[config.mk]
export PLATFORM = asap7
export DESIGN_NAME = keyboard
export DESIGN_NICKNAME = d
export VERILOG_FILES = /design/src/rtl/keyboard.sv
export SDC_FILE = /design/constraint.sdc
export NUM_CORES = 1
export LEC_CHECK = 0
export BUFFER_PORTS_ARGS = -buffer_cell BUFx2_ASAP7_75t_R
export CAP_MARGIN = 10
export CORE_AREA = 1.5 1.5 15.2 12
export CORNER = WC
export DETAILED_ROUTE_END_ITERATION = 10
export DIE_AREA = 0 0 16.7 13.5
export PLACE_DENSITY = 0.85
export RECOVER_POWER = 25
export SLEW_MARGIN = 20
export SYNTH_ARGS = -nofsm -noshare
export SYNTH_HDL_FRONTEND = slang
export SYNTH_SLANG_ARGS = --single-unit
[constraint.sdc]
# times in ps, capacitances in fF
create_clock -name clock -period 530 [get_ports clock]
set_clock_uncertainty 10 [all_clocks]
set_input_delay 26.5 -clock clock [delete_from_list [all_inputs] [get_ports clock]]
set_output_delay 26.5 -clock clock [all_outputs]
set_load 5 [all_outputs]
[src/rtl/keyboard.sv]
// -----------------------------------------------------------------------------
// keyboard
//   PS/2 keyboard receiver (scan-code set 2) feeding a ZX Spectrum 8x5 key
//   matrix. Frames are deserialised from the filtered PS/2 lines, prefix bytes
//   (E0 extended, F0 break) are tracked, and mapped keys are pressed/released
//   in the matrix. The ULA port 0xFE read is answered combinationally from the
//   half-row select.
//
// Ports
//   clock  in   1  system clock (cpuClock), single domain
//   reset  in   1  asynchronous, active-low
//   ps2Ck  in   1  raw PS/2 clock from the pad (asynchronous)
//   ps2D   in   1  raw PS/2 data from the pad (asynchronous)
//   row    in   8  half-row select a[15:8], active-low, several may be low
//   col    out  5  key columns, active-low (0 = pressed)
// -----------------------------------------------------------------------------
module keyboard #(
  parameter int FILTER  = 8,
  parameter int TIMEOUT = 2048
) (
  input  logic       clock,
  input  logic       reset,
  input  logic       ps2Ck,
  input  logic       ps2D,
  input  logic [7:0] row,
  output logic [4:0] col
);

  localparam int FW = (FILTER > 1) ? $clog2(FILTER) : 1;
  localparam int TW = $clog2(TIMEOUT + 1);

  typedef enum logic [1:0] {
    IDLE   = 2'd0,
    DATA   = 2'd1,
    PARITY = 2'd2,
    STOP   = 2'd3
  } state_t;

  // Odd parity over data plus parity bit: a valid frame XORs to 1.
  function automatic logic odd_parity(input logic [8:0] v);
    return ^v;
  endfunction

  // Scan-code lookup. Result is {hit, row[2:0], col[2:0]}.
  function automatic logic [6:0] key_map(input logic e, input logic [7:0] code);
    logic [6:0] m;
    m = 7'd0;
    if (e) begin
      case (code)
        8'h14:   m = {1'b1, 3'd7, 3'd1};   // right ctrl -> symbol shift
        8'h5A:   m = {1'b1, 3'd6, 3'd0};   // keypad enter -> enter
        default: m = 7'd0;
      endcase
    end else begin
      case (code)
        8'h12, 8'h59: m = {1'b1, 3'd0, 3'd0};  // caps shift (either shift key)
        8'h1A:   m = {1'b1, 3'd0, 3'd1};
        8'h22:   m = {1'b1, 3'd0, 3'd2};
        8'h21:   m = {1'b1, 3'd0, 3'd3};
        8'h2A:   m = {1'b1, 3'd0, 3'd4};
        8'h1C:   m = {1'b1, 3'd1, 3'd0};
        8'h1B:   m = {1'b1, 3'd1, 3'd1};
        8'h23:   m = {1'b1, 3'd1, 3'd2};
        8'h2B:   m = {1'b1, 3'd1, 3'd3};
        8'h34:   m = {1'b1, 3'd1, 3'd4};
        8'h15:   m = {1'b1, 3'd2, 3'd0};
        8'h1D:   m = {1'b1, 3'd2, 3'd1};
        8'h24:   m = {1'b1, 3'd2, 3'd2};
        8'h2D:   m = {1'b1, 3'd2, 3'd3};
        8'h2C:   m = {1'b1, 3'd2, 3'd4};
        8'h16:   m = {1'b1, 3'd3, 3'd0};
        8'h1E:   m = {1'b1, 3'd3, 3'd1};
        8'h26:   m = {1'b1, 3'd3, 3'd2};
        8'h25:   m = {1'b1, 3'd3, 3'd3};
        8'h2E:   m = {1'b1, 3'd3, 3'd4};
        8'h45:   m = {1'b1, 3'd4, 3'd0};
        8'h46:   m = {1'b1, 3'd4, 3'd1};
        8'h3E:   m = {1'b1, 3'd4, 3'd2};
        8'h3D:   m = {1'b1, 3'd4, 3'd3};
        8'h36:   m = {1'b1, 3'd4, 3'd4};
        8'h4D:   m = {1'b1, 3'd5, 3'd0};
        8'h44:   m = {1'b1, 3'd5, 3'd1};
        8'h43:   m = {1'b1, 3'd5, 3'd2};
        8'h3C:   m = {1'b1, 3'd5, 3'd3};
        8'h35:   m = {1'b1, 3'd5, 3'd4};
        8'h5A:   m = {1'b1, 3'd6, 3'd0};
        8'h4B:   m = {1'b1, 3'd6, 3'd1};
        8'h42:   m = {1'b1, 3'd6, 3'd2};
        8'h3B:   m = {1'b1, 3'd6, 3'd3};
        8'h33:   m = {1'b1, 3'd6, 3'd4};
        8'h29:   m = {1'b1, 3'd7, 3'd0};
        8'h14:   m = {1'b1, 3'd7, 3'd1};   // left ctrl -> symbol shift
        8'h3A:   m = {1'b1, 3'd7, 3'd2};
        8'h31:   m = {1'b1, 3'd7, 3'd3};
        8'h32:   m = {1'b1, 3'd7, 3'd4};
        default: m = 7'd0;
      endcase
    end
    return m;
  endfunction

  // Index 0 carries the PS/2 clock, index 1 the PS/2 data.
  logic [1:0]          meta_r;
  logic [1:0]          sync_r;
  logic [1:0]          filt_r;
  logic [1:0][FW-1:0]  fcnt_r;
  logic                ck_prev_r;
  logic                fall_s;
  logic                data_s;

  state_t              state_r;
  state_t              state_nx_s;
  logic [2:0]          bit_cnt_r;
  logic [7:0]          shift_r;
  logic                par_r;
  logic [TW-1:0]       tmo_cnt_r;
  logic                timeout_s;
  logic                start_s;
  logic                shift_en_s;
  logic                par_cap_s;
  logic                stop_s;

  logic                byte_valid_r;
  logic [7:0]          byte_r;
  logic                ext_r;
  logic                brk_r;
  logic [6:0]          map_s;
  logic [7:0][4:0]     matrix_r;
  logic [4:0]          col_s;

  // Two-flop synchronisers for both pad inputs; idle level is high.
  always_ff @(posedge clock or negedge reset) begin
    if (!reset) begin
      meta_r <= 2'b11;
      sync_r <= 2'b11;
    end else begin
      meta_r <= {ps2D, ps2Ck};
      sync_r <= meta_r;
    end
  end

  // Stability filter: a new level is accepted only after FILTER samples that
  // all differ from the current filtered level.
  always_ff @(posedge clock or negedge reset) begin
    if (!reset) begin
      filt_r <= 2'b11;
      fcnt_r <= '0;
    end else begin
      for (int i = 0; i < 2; i++) begin
        if (sync_r[i] == filt_r[i]) begin
          fcnt_r[i] <= '0;
        end else if (fcnt_r[i] == FW'(FILTER - 1)) begin
          filt_r[i] <= sync_r[i];
          fcnt_r[i] <= '0;
        end else begin
          fcnt_r[i] <= fcnt_r[i] + FW'(1);
        end
      end
    end
  end

  // Previous filtered clock level for falling-edge detection.
  always_ff @(posedge clock or negedge reset) begin
    if (!reset) begin
      ck_prev_r <= 1'b1;
    end else begin
      ck_prev_r <= filt_r[0];
    end
  end

  assign fall_s    = ck_prev_r & ~filt_r[0];
  assign data_s    = filt_r[1];
  // A fall in the same cycle restarts the idle count, so it takes priority.
  assign timeout_s = (state_r != IDLE) && !fall_s && (tmo_cnt_r == TW'(TIMEOUT - 1));

  // Receiver state register.
  always_ff @(posedge clock or negedge reset) begin
    if (!reset) begin
      state_r <= IDLE;
    end else begin
      state_r <= state_nx_s;
    end
  end

  // Receiver next-state logic.
  always_comb begin
    state_nx_s = state_r;
    if (timeout_s) begin
      state_nx_s = IDLE;
    end else if (fall_s) begin
      case (state_r)
        IDLE:    state_nx_s = data_s ? IDLE : DATA;
        DATA:    state_nx_s = (bit_cnt_r == 3'd7) ? PARITY : DATA;
        PARITY:  state_nx_s = STOP;
        STOP:    state_nx_s = IDLE;
        default: state_nx_s = IDLE;
      endcase
    end else begin
      state_nx_s = state_r;
    end
  end

  // Receiver per-state action strobes.
  always_comb begin
    start_s    = 1'b0;
    shift_en_s = 1'b0;
    par_cap_s  = 1'b0;
    stop_s     = 1'b0;
    if (fall_s) begin
      case (state_r)
        IDLE:    start_s    = ~data_s;
        DATA:    shift_en_s = 1'b1;
        PARITY:  par_cap_s  = 1'b1;
        STOP:    stop_s     = 1'b1;
        default: start_s    = 1'b0;
      endcase
    end else begin
      start_s = 1'b0;
    end
  end

  // Receiver datapath: bit counter, shifter, parity capture, byte strobe.
  always_ff @(posedge clock or negedge reset) begin
    if (!reset) begin
      bit_cnt_r    <= 3'd0;
      shift_r      <= 8'h00;
      par_r        <= 1'b0;
      byte_valid_r <= 1'b0;
      byte_r       <= 8'h00;
    end else begin
      byte_valid_r <= 1'b0;
      if (start_s) begin
        bit_cnt_r <= 3'd0;
      end else if (shift_en_s) begin
        bit_cnt_r <= bit_cnt_r + 3'd1;
        shift_r   <= {data_s, shift_r[7:1]};   // LSB arrives first
      end else if (par_cap_s) begin
        par_r <= data_s;
      end else if (stop_s) begin
        byte_valid_r <= data_s & odd_parity({par_r, shift_r});
        byte_r       <= shift_r;
      end
    end
  end

  // Mid-frame idle counter; cleared by every clock fall and while idle.
  always_ff @(posedge clock or negedge reset) begin
    if (!reset) begin
      tmo_cnt_r <= '0;
    end else if (fall_s || state_r == IDLE) begin
      tmo_cnt_r <= '0;
    end else begin
      tmo_cnt_r <= tmo_cnt_r + TW'(1);
    end
  end

  assign map_s = key_map(ext_r, byte_r);

  // Decoder: prefix tracking and key matrix update, one byte per cycle.
  always_ff @(posedge clock or negedge reset) begin
    if (!reset) begin
      ext_r    <= 1'b0;
      brk_r    <= 1'b0;
      matrix_r <= '1;
    end else if (byte_valid_r) begin
      if (byte_r == 8'hE0) begin
        ext_r <= 1'b1;
      end else if (byte_r == 8'hF0) begin
        brk_r <= 1'b1;
      end else begin
        ext_r <= 1'b0;
        brk_r <= 1'b0;
        if (map_s[6]) begin
          // Make drives the bit low, break releases it high.
          matrix_r[map_s[5:3]][map_s[2:0]] <= brk_r;
        end
      end
    end
  end

  // Column read: AND of every selected half-row.
  always_comb begin
    col_s = 5'h1F;
    for (int r = 0; r < 8; r++) begin
      if (!row[r]) begin
        col_s = col_s & matrix_r[r];
      end else begin
        col_s = col_s;
      end
    end
  end

  assign col = col_s;

endmodule

==> results.toml, run 1 <==
[worst_setup_path]
critPathKind = "reg -> reg"
crit_top_cell = "OR3x1"
cp_slowest_cell = "DFFASRHQNx1"
r2r_slack_ps = -31
rr_worst_depth = 9
worstPathRequired_ps = 587
cp.arrival_ps = 618
path_max_fanout = 7
crit_chain = "AND3x1, OA211x2, OR3x1, BUFx3, NOR2x1, OR3x1, BUFx6f, OR2x2, OA21x2"
critPathLaunchType = "register"
cp-end-kind = "register"
max_stage_delay_ps = 131

[drt]
antenna_left = 0
viasPerCell = 7.39
num_vias = 5936
remaining_drc_errors = 0
detail_route.first_pass.iterations = 4
drt_iter0_drc = 176
wl_per_cell_um = 2.05
routed_wl_mm = 1.65

[sta]
fin_tns_setup_ps = -948
hold-worst-slack_ps = 17.6
fmax_mhz = 1780
worst_slack_ps = -30.9
worstMarginPinSlew_ps = 369
finalCriticalPeriod_ps = 561
period_share_pct = 106
slew_violations = 40
finalSetupViolCount = 39
hold_viol = 0
slew_headroom_pct = -15.4
rsz0062_at_grt = "yes"

[global_route]
grtUsageTotal_pct = 8.70
grt_pass1_wl_mm = 2.60
grt_max_degree = 40
grt-ovfl-total = 0
grt_pass1_vias = 5340

[placed_design]
dp_hpwl_mm = 1.15
portBuffers = 16
finalWeightedCongestion = 0.555
dp_slack_ps = -28.5

[synth]
synth.top_cell.area_share_pct = 43.2
ys_async_sr_fraction_pct = 100
yosysWarnings = 1
ys_ff_latch = 90
ys.flop_type = "DFFASRHQNx1"
yosysSeqAreaShare_pct = 43.2
yosysMostFrequentCell = "DFFASRHQNx1"
netlist_area_um2 = 78.9
yosys.area.top_type = "DFFASRHQNx1"
ys_types = 38
syn-instance-count = 535
avgSynthCellArea_um2 = 0.148
synth_common_cells = "90 x DFFASRHQNx1, 54 x OR3x1, 51 x OAI21x1"
synthTopCellsByArea = "DFFASRHQNx1 43%, OAI21x1 7.5%, OR3x1 6.0%, AND2x2 5.0%, NAND2x1 3.8%"

[status]
status = "finished, violations left"
violations = "max-slew violations, negative setup slack"

[hold_path]
hold_depth = 5
min_path_type = "in -> reg"

[power]
p_total_mw = 0.386
peakVddDrop_v = 0.00216
p_leak_nw = 1180
powerDensity_nw_per_um2 = 4040

[layout]
multi_input_area_um2 = 41.5
drive_gt1_share_pct = 36.7
area_growth_syn_to_layout_pct = 21.0
fin_util_pct = 68.1
nNetsFinal = 735
nFillCells = 643
layout.area.seq_um2 = 34.1
antenna_cells = 0

[floorplan]
die_area_um2 = 225
rows = 38
core_um2 = 140
die_x_um = 16.7
start_util_pct = 56.3
io_pins = 17
die_h_um = 13.5

[flow_run]
drv_cap = 0

[clocking]
clk_latency_ps = 97
cts.sinks = 90
path_clk_slew_ps = 46
clk_path_buf_depth = 2
cts_tree = "built"
cts_buffers = 9
cts_root_buffer = "BUFx4"
h-tree-depth = 3
[worst paths after layout]
check                                      endpoint             startpoint
max                        matrix_r[38]$_DFFE_PN1P_  byte_r[7]$_DFFE_PN0P_
min                             meta_r[0]$_DFF_PN1_                  ps2Ck
max reg2reg                matrix_r[38]$_DFFE_PN1P_  byte_r[7]$_DFFE_PN0P_
min reg2reg                     sync_r[1]$_DFF_PN1_    meta_r[1]$_DFF_PN1_
max in group asynchronous  matrix_r[17]$_DFFE_PN1P_                  reset
min in group asynchronous     byte_r[6]$_DFFE_PN0P_                  reset
[state kept, by name (all words and copies together) (netlist names)]
signal	flops
bit_cnt_r	3
brk_r	1
byte_r	8
byte_valid_r	1
ck_prev_r	1
ext_r	1
fcnt_r	6
filt_r	2
matrix_r	40
meta_r	2
par_r	1
shift_r	8
state_r	2
sync_r	2
tmo_cnt_r	12
[critical path: cells and delay by family, from the launching register on]
family                 cells  cell delay (ps)
AO/OA/AOI/OAI              2              102
buffers and inverters      2               73
flip-flops                 1              131
AND/OR/NAND/NOR            5              213
[cell families after synthesis]
group                  count (synthesis)  synth area share [%]
buffers and inverters                 63                  5.91
AO/OA/AOI/OAI                        134                  20.1
flip-flops                            90                  43.2
XOR/XNOR                              19                  3.86
AND/OR/NAND/NOR                      228                  26.8
other                                  1                0.0554
[layout by cell type, fill, tap and decap left out, drive strengths merged, types with 12 or more instances in the layout]
master | synthesis | layout
OR2 | 15 | 16
NAND2 | 34 | 35
BUF | 32 | 125
AND2 | 51 | 51
OA21 | 22 | 22
OAI21 | 51 | 51
TIEHI | 1 | 90
NOR2 | 16 | 16
DFFASRHQN | 90 | 90
INV | 31 | 35
AND3 | 31 | 31
AO22 | 12 | 12
OR3 | 55 | 56
AOI21 | 14 | 14
[metal layers]
| layer | up-vias | track usage [%] | routed length, um |
|---|---|---|---|
| M7 | - | 0 | 0 |
| M6 | 0 | 0 | 0 |
| M5 | 0 | 1.17 | 18 |
| M4 | 26 | 2.68 | 226 |
| M3 | 500 | 18.4 | 834 |
| M2 | 3254 | 19.9 | 567 |
| M1 | 2156 | - | - |
[report_power, final]
part           leakage [nW]  internal (mW)  switching, mW
Sequential              178          0.135         0.0246
Clock                  27.6         0.0314         0.0608
Combinational           970         0.0743         0.0589
Total                  1180          0.241          0.144
[per-stage QoR]
stage               instances  cell area (um2)
detailed placement        757             89.9
CTS                       797             94.7
global placement          757             89.9
global route              803             95.5
finish                    803             95.5
floorplan                 624             83.3
[timing repair]
| item | 4_1_cts | 5_1_grt |
|---|---|---|
| hold buffers | 11 | 0 |
| endpoints found under the hold margin | 28 | 0 |
| cloned | 3 | 2 |
| resized for setup | 15 | 10 |
| setup endpoints to repair | 39 | 39 |
| setup buffers | 11 | 4 |
| pin swaps | 13 | 9 |
[area by class of cell]
cell class	count	share of cell area (%)
repair buffers	116	10.7
clock buffers	9	0.962
inverters	31	1.53
flip-flops and latches	90	35.7
tie cells	90	4.12
multi-input cells	385	43.5
clock inverters	6	1.19
well taps	76	2.32
Power figures use the tool's default switching activity.
==> run 2: changes to the inputs <==
CORE_AREA = 1.5 1.5 13.4 13.6   (was 1.5 1.5 15.2 12)
DIE_AREA = 0 0 14.9 15.1   (was 0 0 16.7 13.5)
==> results.toml, run 2 (synthesis results as in run 1) <==
[worst_setup_path]
worstPathRequired_ps = 589
path_max_fanout = 8
r2r_end = "matrix_r[35]$_DFFE_PN1P_"
cp.arrival_ps = 632
critPathLaunchType = "register"
r2r_slack_ps = -43
rr_worst_depth = 9
timing.rr.start = "byte_r[2]$_DFFE_PN0P_"
cp-end-kind = "register"
critPathKind = "reg -> reg"

[layout]
top_register = "matrix_r"
fin_util_pct = 67.7
nNetsFinal = 736
layout.area.seq_um2 = 34.1
nFillCells = 607
largest_register_ffs = 40
final_cells = 817
drive_gt1_share_pct = 37.2
antenna_cells = 0
final_cell_mix = "90 x DFFASRHQNx1, 90 x TIEHIx1, 82 x BUFx2, 53 x OR3x1, 51 x OAI21x1"
area_growth_syn_to_layout_pct = 21.2
reg_top3 = "matrix_r x40, tmo_cnt_r x12"
stdcell_area_um2 = 95.6
multi_input_area_um2 = 41.7

[drt]
antenna_left = 0
drt_iter0_drc = 182
remaining_drc_errors = 0
num_vias = 5803
wl_per_cell_um = 1.94
routed_wl_mm = 1.59
viasPerCell = 7.10
detail_route.first_pass.iterations = 4

[sta]
hold_viol = 0
finalCriticalPeriod_ps = 573
slew_violations = 0
fmax_mhz = 1750
slew_headroom_pct = 36.6
rsz0062_at_grt = "yes"
worstMarginPinSlew_ps = 203
fin_tns_setup_ps = -1408
worst_slack_ps = -42.7
finalSetupViolCount = 39
period_share_pct = 108

[placed_design]
dp_cells = 770
dp_hpwl_mm = 1.11
dpl_cell_area_um2 = 90.0
finalWeightedCongestion = 0.570
portBuffers = 16

[flow_run]
drv_cap = 0

[global_route]
grt_max_degree = 36
grt_pass1_wl_mm = 2.58
grtUsageTotal_pct = 8.71
grt-ovfl-total = 0
grt_pass1_vias = 5446

[floorplan]
die_x_um = 14.9
io_pins = 17
die_h_um = 15.1
rows = 44
start_util_pct = 55.9
die_area_um2 = 225
core_um2 = 141

[clocking]
cts_buffers = 9
clk_latency_ps = 98
path_clk_slew_ps = 43
clk_path_buf_depth = 2
cts.sinks = 90
cts_root_buffer = "BUFx4"
cts_tree = "built"
h-tree-depth = 3

[status]
status = "finished, violations left"
violations = "negative setup slack"

[power]
clkPwrFrac_pct = 24.0
seqPwrFrac_pct = 41.5
peakVddDrop_v = 0.00187
powerDensity_nw_per_um2 = 4010
p_leak_nw = 1170
p_sw_share_pct = 36.2
comb_power_share_pct = 34.5
p_sw_mw = 0.139
p_total_mw = 0.384
p_int_mw = 0.244

[hold_path]
hold_depth = 5
worstHoldStart = "ps2D"
min_path_type = "in -> reg"
hold_path_end = "meta_r[1]$_DFF_PN1_"
-- run 2: cell types whose count changed in the layout (fill, tap and decap cells not counted), sizes merged --
cell	previous run	this run
BUF	125	128
CKINVDC	2	0
OR2	16	15
INV	35	37
-- run 2: worst max-delay path by stage --
stage | startpoint | to | slack (ps) | cells past startpoint
after floorplan | byte_r[0]$_DFFE_PN0P_ | matrix_r[25]$_DFFE_PN1P_ | -20 | 9
after global routing | byte_r[0]$_DFFE_PN0P_ | matrix_r[0]$_DFFE_PN1P_ | -52 | 10
after detailed placement | byte_r[2]$_DFFE_PN0P_ | matrix_r[39]$_DFFE_PN1P_ | -45 | 9
after global placement | byte_r[2]$_DFFE_PN0P_ | matrix_r[37]$_DFFE_PN1P_ | -34 | 9
final | byte_r[2]$_DFFE_PN0P_ | matrix_r[35]$_DFFE_PN1P_ | -43 | 9
after CTS | byte_r[0]$_DFFE_PN0P_ | matrix_r[10]$_DFFE_PN1P_ | -38 | 10
-- run 2: what timing repair did --
item,4_1_cts,5_1_grt
setup endpoints to repair,39,39
resized for setup,15,12
hold buffers,12,0
pin swaps,10,11
gates cloned,4,0
endpoints found under the hold margin,39,0
setup buffers,9,6
-- run 2: critical path, cell delays in order (launching register included) --
cell	delay, ps
DFFASRHQNx1	115
BUFx3	44
XNOR2x2	53
OR3x1	47
AO31x2	32
AO221x1	59
AND2x4	45
OR3x2	77
OAI21x1	25
OA21x2	35
-- run 2: final cells by class --
cell class / count / area share, %
well taps: 88 / 2.68
clock inverters: 6 / 0.625
clock buffers: 10 / 1.14
flip-flops and latches: 90 / 35.7
multi-input cells: 384 / 43.7
repair buffers: 118 / 10.6
inverters: 31 / 1.51
tie cells: 90 / 4.12
-- run 2: through the flow --
stage	hold WS [ps]	setup WS, ps
4_1_cts	12.8	-38.1
3_5_place_dp	23.4	-45.5
3_3_place_gp	23.7	-34.0
6_report	20.8	-42.7
5_1_grt	15.6	-51.6
2_1_floorplan	-26.3	-19.6
-- run 2: power groups by stage --
stage	logic [mW]	clock network, mW	registers (mW)
6_report	0.132	0.0923	0.159
4_1_cts	0.131	0.0925	0.159
3_5_place_dp	0.128	0	0.163
5_1_grt	0.138	0.0984	0.161
3_3_place_gp	0.126	0	0.162
2_1_floorplan	0.111	0	0.160
-- run 2: per-layer routing --
| layer | GRT usage [%] | vias to the layer above | wire length, um |
|---|---|---|---|
| M5 | 2.00 | 0 | 41 |
| M1 | - | 2157 | - |
| M2 | 17.7 | 3194 | 496 |
| M4 | 2.45 | 48 | 162 |
| M3 | 19.7 | 404 | 888 |
| M7 | 0 | - | 0 |
| M6 | 0 | 0 | 0 |
==> run 3: changes to the inputs <==
CORE_AREA = 1.5 1.5 13.6 13.8   (was 1.5 1.5 13.4 13.6)
DIE_AREA = 0 0 15.1 15.3   (was 0 0 14.9 15.1)
PLACE_DENSITY = 0.8   (was 0.85)
clock period = 600 ps   (was 530 ps; I/O delays follow)
==> results.toml, run 3 (synthesis results as in run 1) <==
[power]
seqPwrFrac_pct = 42.4
comb_power_share_pct = 33.2
p_leak_nw = 987
p_int_mw = 0.212
clkPwrFrac_pct = 24.4
peakVddDrop_v = 0.00155
p_sw_share_pct = 36.0
p_sw_mw = 0.120
p_total_mw = 0.333
powerDensity_nw_per_um2 = 3760

[sta]
hold_viol = 0
finalCriticalPeriod_ps = 594
slew_violations = 53
worstMarginPinSlew_ps = 366
finalSetupViolCount = 0
fmax_mhz = 1680
period_share_pct = 98.9
slew_headroom_pct = -14.3
rsz0062_at_grt = "yes"

[status]
status = "finished, violations left"
violations = "max-slew violations"

[drt]
num_vias = 5303
dr_wl_m3_um = 779
remaining_drc_errors = 0
wl_per_cell_um = 1.86
routed.top_layer = "M5"
wl_m4_um = 129
wl_m2_um = 467
antenna_left = 0
drt_iter0_drc = 202
viasPerCell = 7.04
routed_wl_mm = 1.40
detail_route.first_pass.iterations = 4

[worst_setup_path]
path_buf_inv = 2
crit_chain = "BUFx2, OA211x2, OR4x1, AO21x1, NAND2x1, NAND3x1, BUFx2, OAI21x1, AND2x2"
timing.rr.start = "byte_r[1]$_DFFE_PN0P_"
critPathKind = "reg -> reg"
r2r_end = "matrix_r[22]$_DFFE_PN1P_"
critPathLaunchType = "register"
worstPathRequired_ps = 661
cp.arrival_ps = 654
max_stage_delay_ps = 132
r2r_slack_ps = 6
crit_top_cell = "BUFx2"
crit_family = "simple AND/OR/NAND/NOR gates"
cp-startpoint = "byte_r[1]$_DFFE_PN0P_"
cp-end-kind = "register"
rr_worst_depth = 9
path_max_fanout = 9
cp_slowest_cell = "DFFASRHQNx1"

[clocking]
cts.sinks = 90
cts_root_buffer = "BUFx4"
path_clk_slew_ps = 43
clk_path_buf_depth = 2
cts_tree = "built"
h-tree-depth = 3
cts_buffers = 9
clk_latency_ps = 98

[layout]
reg_top3 = "matrix_r x40, tmo_cnt_r x12"
stdcell_area_um2 = 88.7
nFillCells = 702
nNetsFinal = 670
final_cell_mix = "90 x DFFASRHQNx1, 90 x TIEHIx1, 53 x OR3x1, 51 x OAI21x1, 45 x AND2x2"
antenna_cells = 0
largest_register_ffs = 40
fin_util_pct = 60.6
drive_gt1_share_pct = 29.0
area_growth_syn_to_layout_pct = 12.4
top_register = "matrix_r"

[hold_path]
hold_depth = 5
min_path_type = "in -> reg"
hold_path_end = "meta_r[0]$_DFF_PN1_"
worstHoldStart = "ps2Ck"

[global_route]
grt_pass1_wl_mm = 2.29
grt_max_degree = 53
grt-ovfl-total = 0
grtUsageTotal_pct = 7.45
grt_pass1_vias = 5045

[floorplan]
rows = 45
io_pins = 17
die_area_um2 = 231
die_h_um = 15.3
core_um2 = 146
start_util_pct = 53.9
die_x_um = 15.1

[placed_design]
dp_hpwl_mm = 1.02
portBuffers = 16
dpl_cell_area_um2 = 85.8
finalWeightedCongestion = 0.573

[flow_run]
drv_cap = 0
==> run 3: what timing repair did <==
action	in CTS	in global routing
resized for setup	0	1
hold buffers	12	0
endpoints found under the setup margin	0	19
setup buffers	0	1
endpoints found under the hold margin	40	0
==> run 3: per-layer routing <==
layer,vias to the layer above,track usage [%]
M1,2023,-
M2,2958,15.5
M3,299,16.8
M4,23,2.06
M5,0,1.56
M6,0,0
M7,-,0
==> run 3: power groups by stage <==
| stage | logic, mW | registers (mW) | clock network, mW |
|---|---|---|---|
| finish | 0.111 | 0.141 | 0.0814 |
| global route | 0.116 | 0.143 | 0.0877 |
| CTS | 0.111 | 0.141 | 0.0827 |
| detailed placement | 0.109 | 0.144 | 0 |
| global placement | 0.107 | 0.144 | 0 |
| floorplan | 0.0983 | 0.141 | 0 |
==> run 3: how the worst max path moves through the flow <==
stage,endpoint,depth (start not counted)
2_1_floorplan,matrix_r[19]$_DFFE_PN1P_,9
3_3_place_gp,matrix_r[22]$_DFFE_PN1P_,9
3_5_place_dp,matrix_r[22]$_DFFE_PN1P_,9
4_1_cts,matrix_r[32]$_DFFE_PN1P_,9
5_1_grt,matrix_r[22]$_DFFE_PN1P_,9
6_report,matrix_r[22]$_DFFE_PN1P_,9
==> run 3: area by class of cell <==
| cell class | instances | area (um2) | area share, % |
|---|---|---|---|
| tie cells | 90 | 3.94 | 4.44 |
| clock buffers | 10 | 1.12 | 1.27 |
| well taps | 90 | 2.62 | 2.96 |
| inverters | 31 | 1.40 | 1.58 |
| multi-input cells | 381 | 40.1 | 45.2 |
| flip-flops and latches | 90 | 34.1 | 38.5 |
| clock inverters | 6 | 0.773 | 0.871 |
| repair buffers | 55 | 4.64 | 5.23 |
==> run 3: worst reg2reg max path, delay by kind of cell (launching register included) <==
| family | cells | stage delay (ps) |
|---|---|---|
| compound gates | 3 | 121 |
| buf+inv | 2 | 116 |
| flops | 1 | 132 |
| simple gates | 4 | 190 |
==> run 3: through the flow <==
step | worst slack, ps | setup TNS, ps | hold slack (ps) | instances
floorplan | 40.3 | 0 | -22.8 | 624
global placement | 18.2 | 0 | 27.0 | 723
detailed placement | 15.0 | 0 | 27.1 | 723
CTS | 7.18 | 0 | 10.1 | 751
global route | -7.40 | -28.7 | 17.5 | 753
finish | 6.42 | 0 | 25.8 | 753
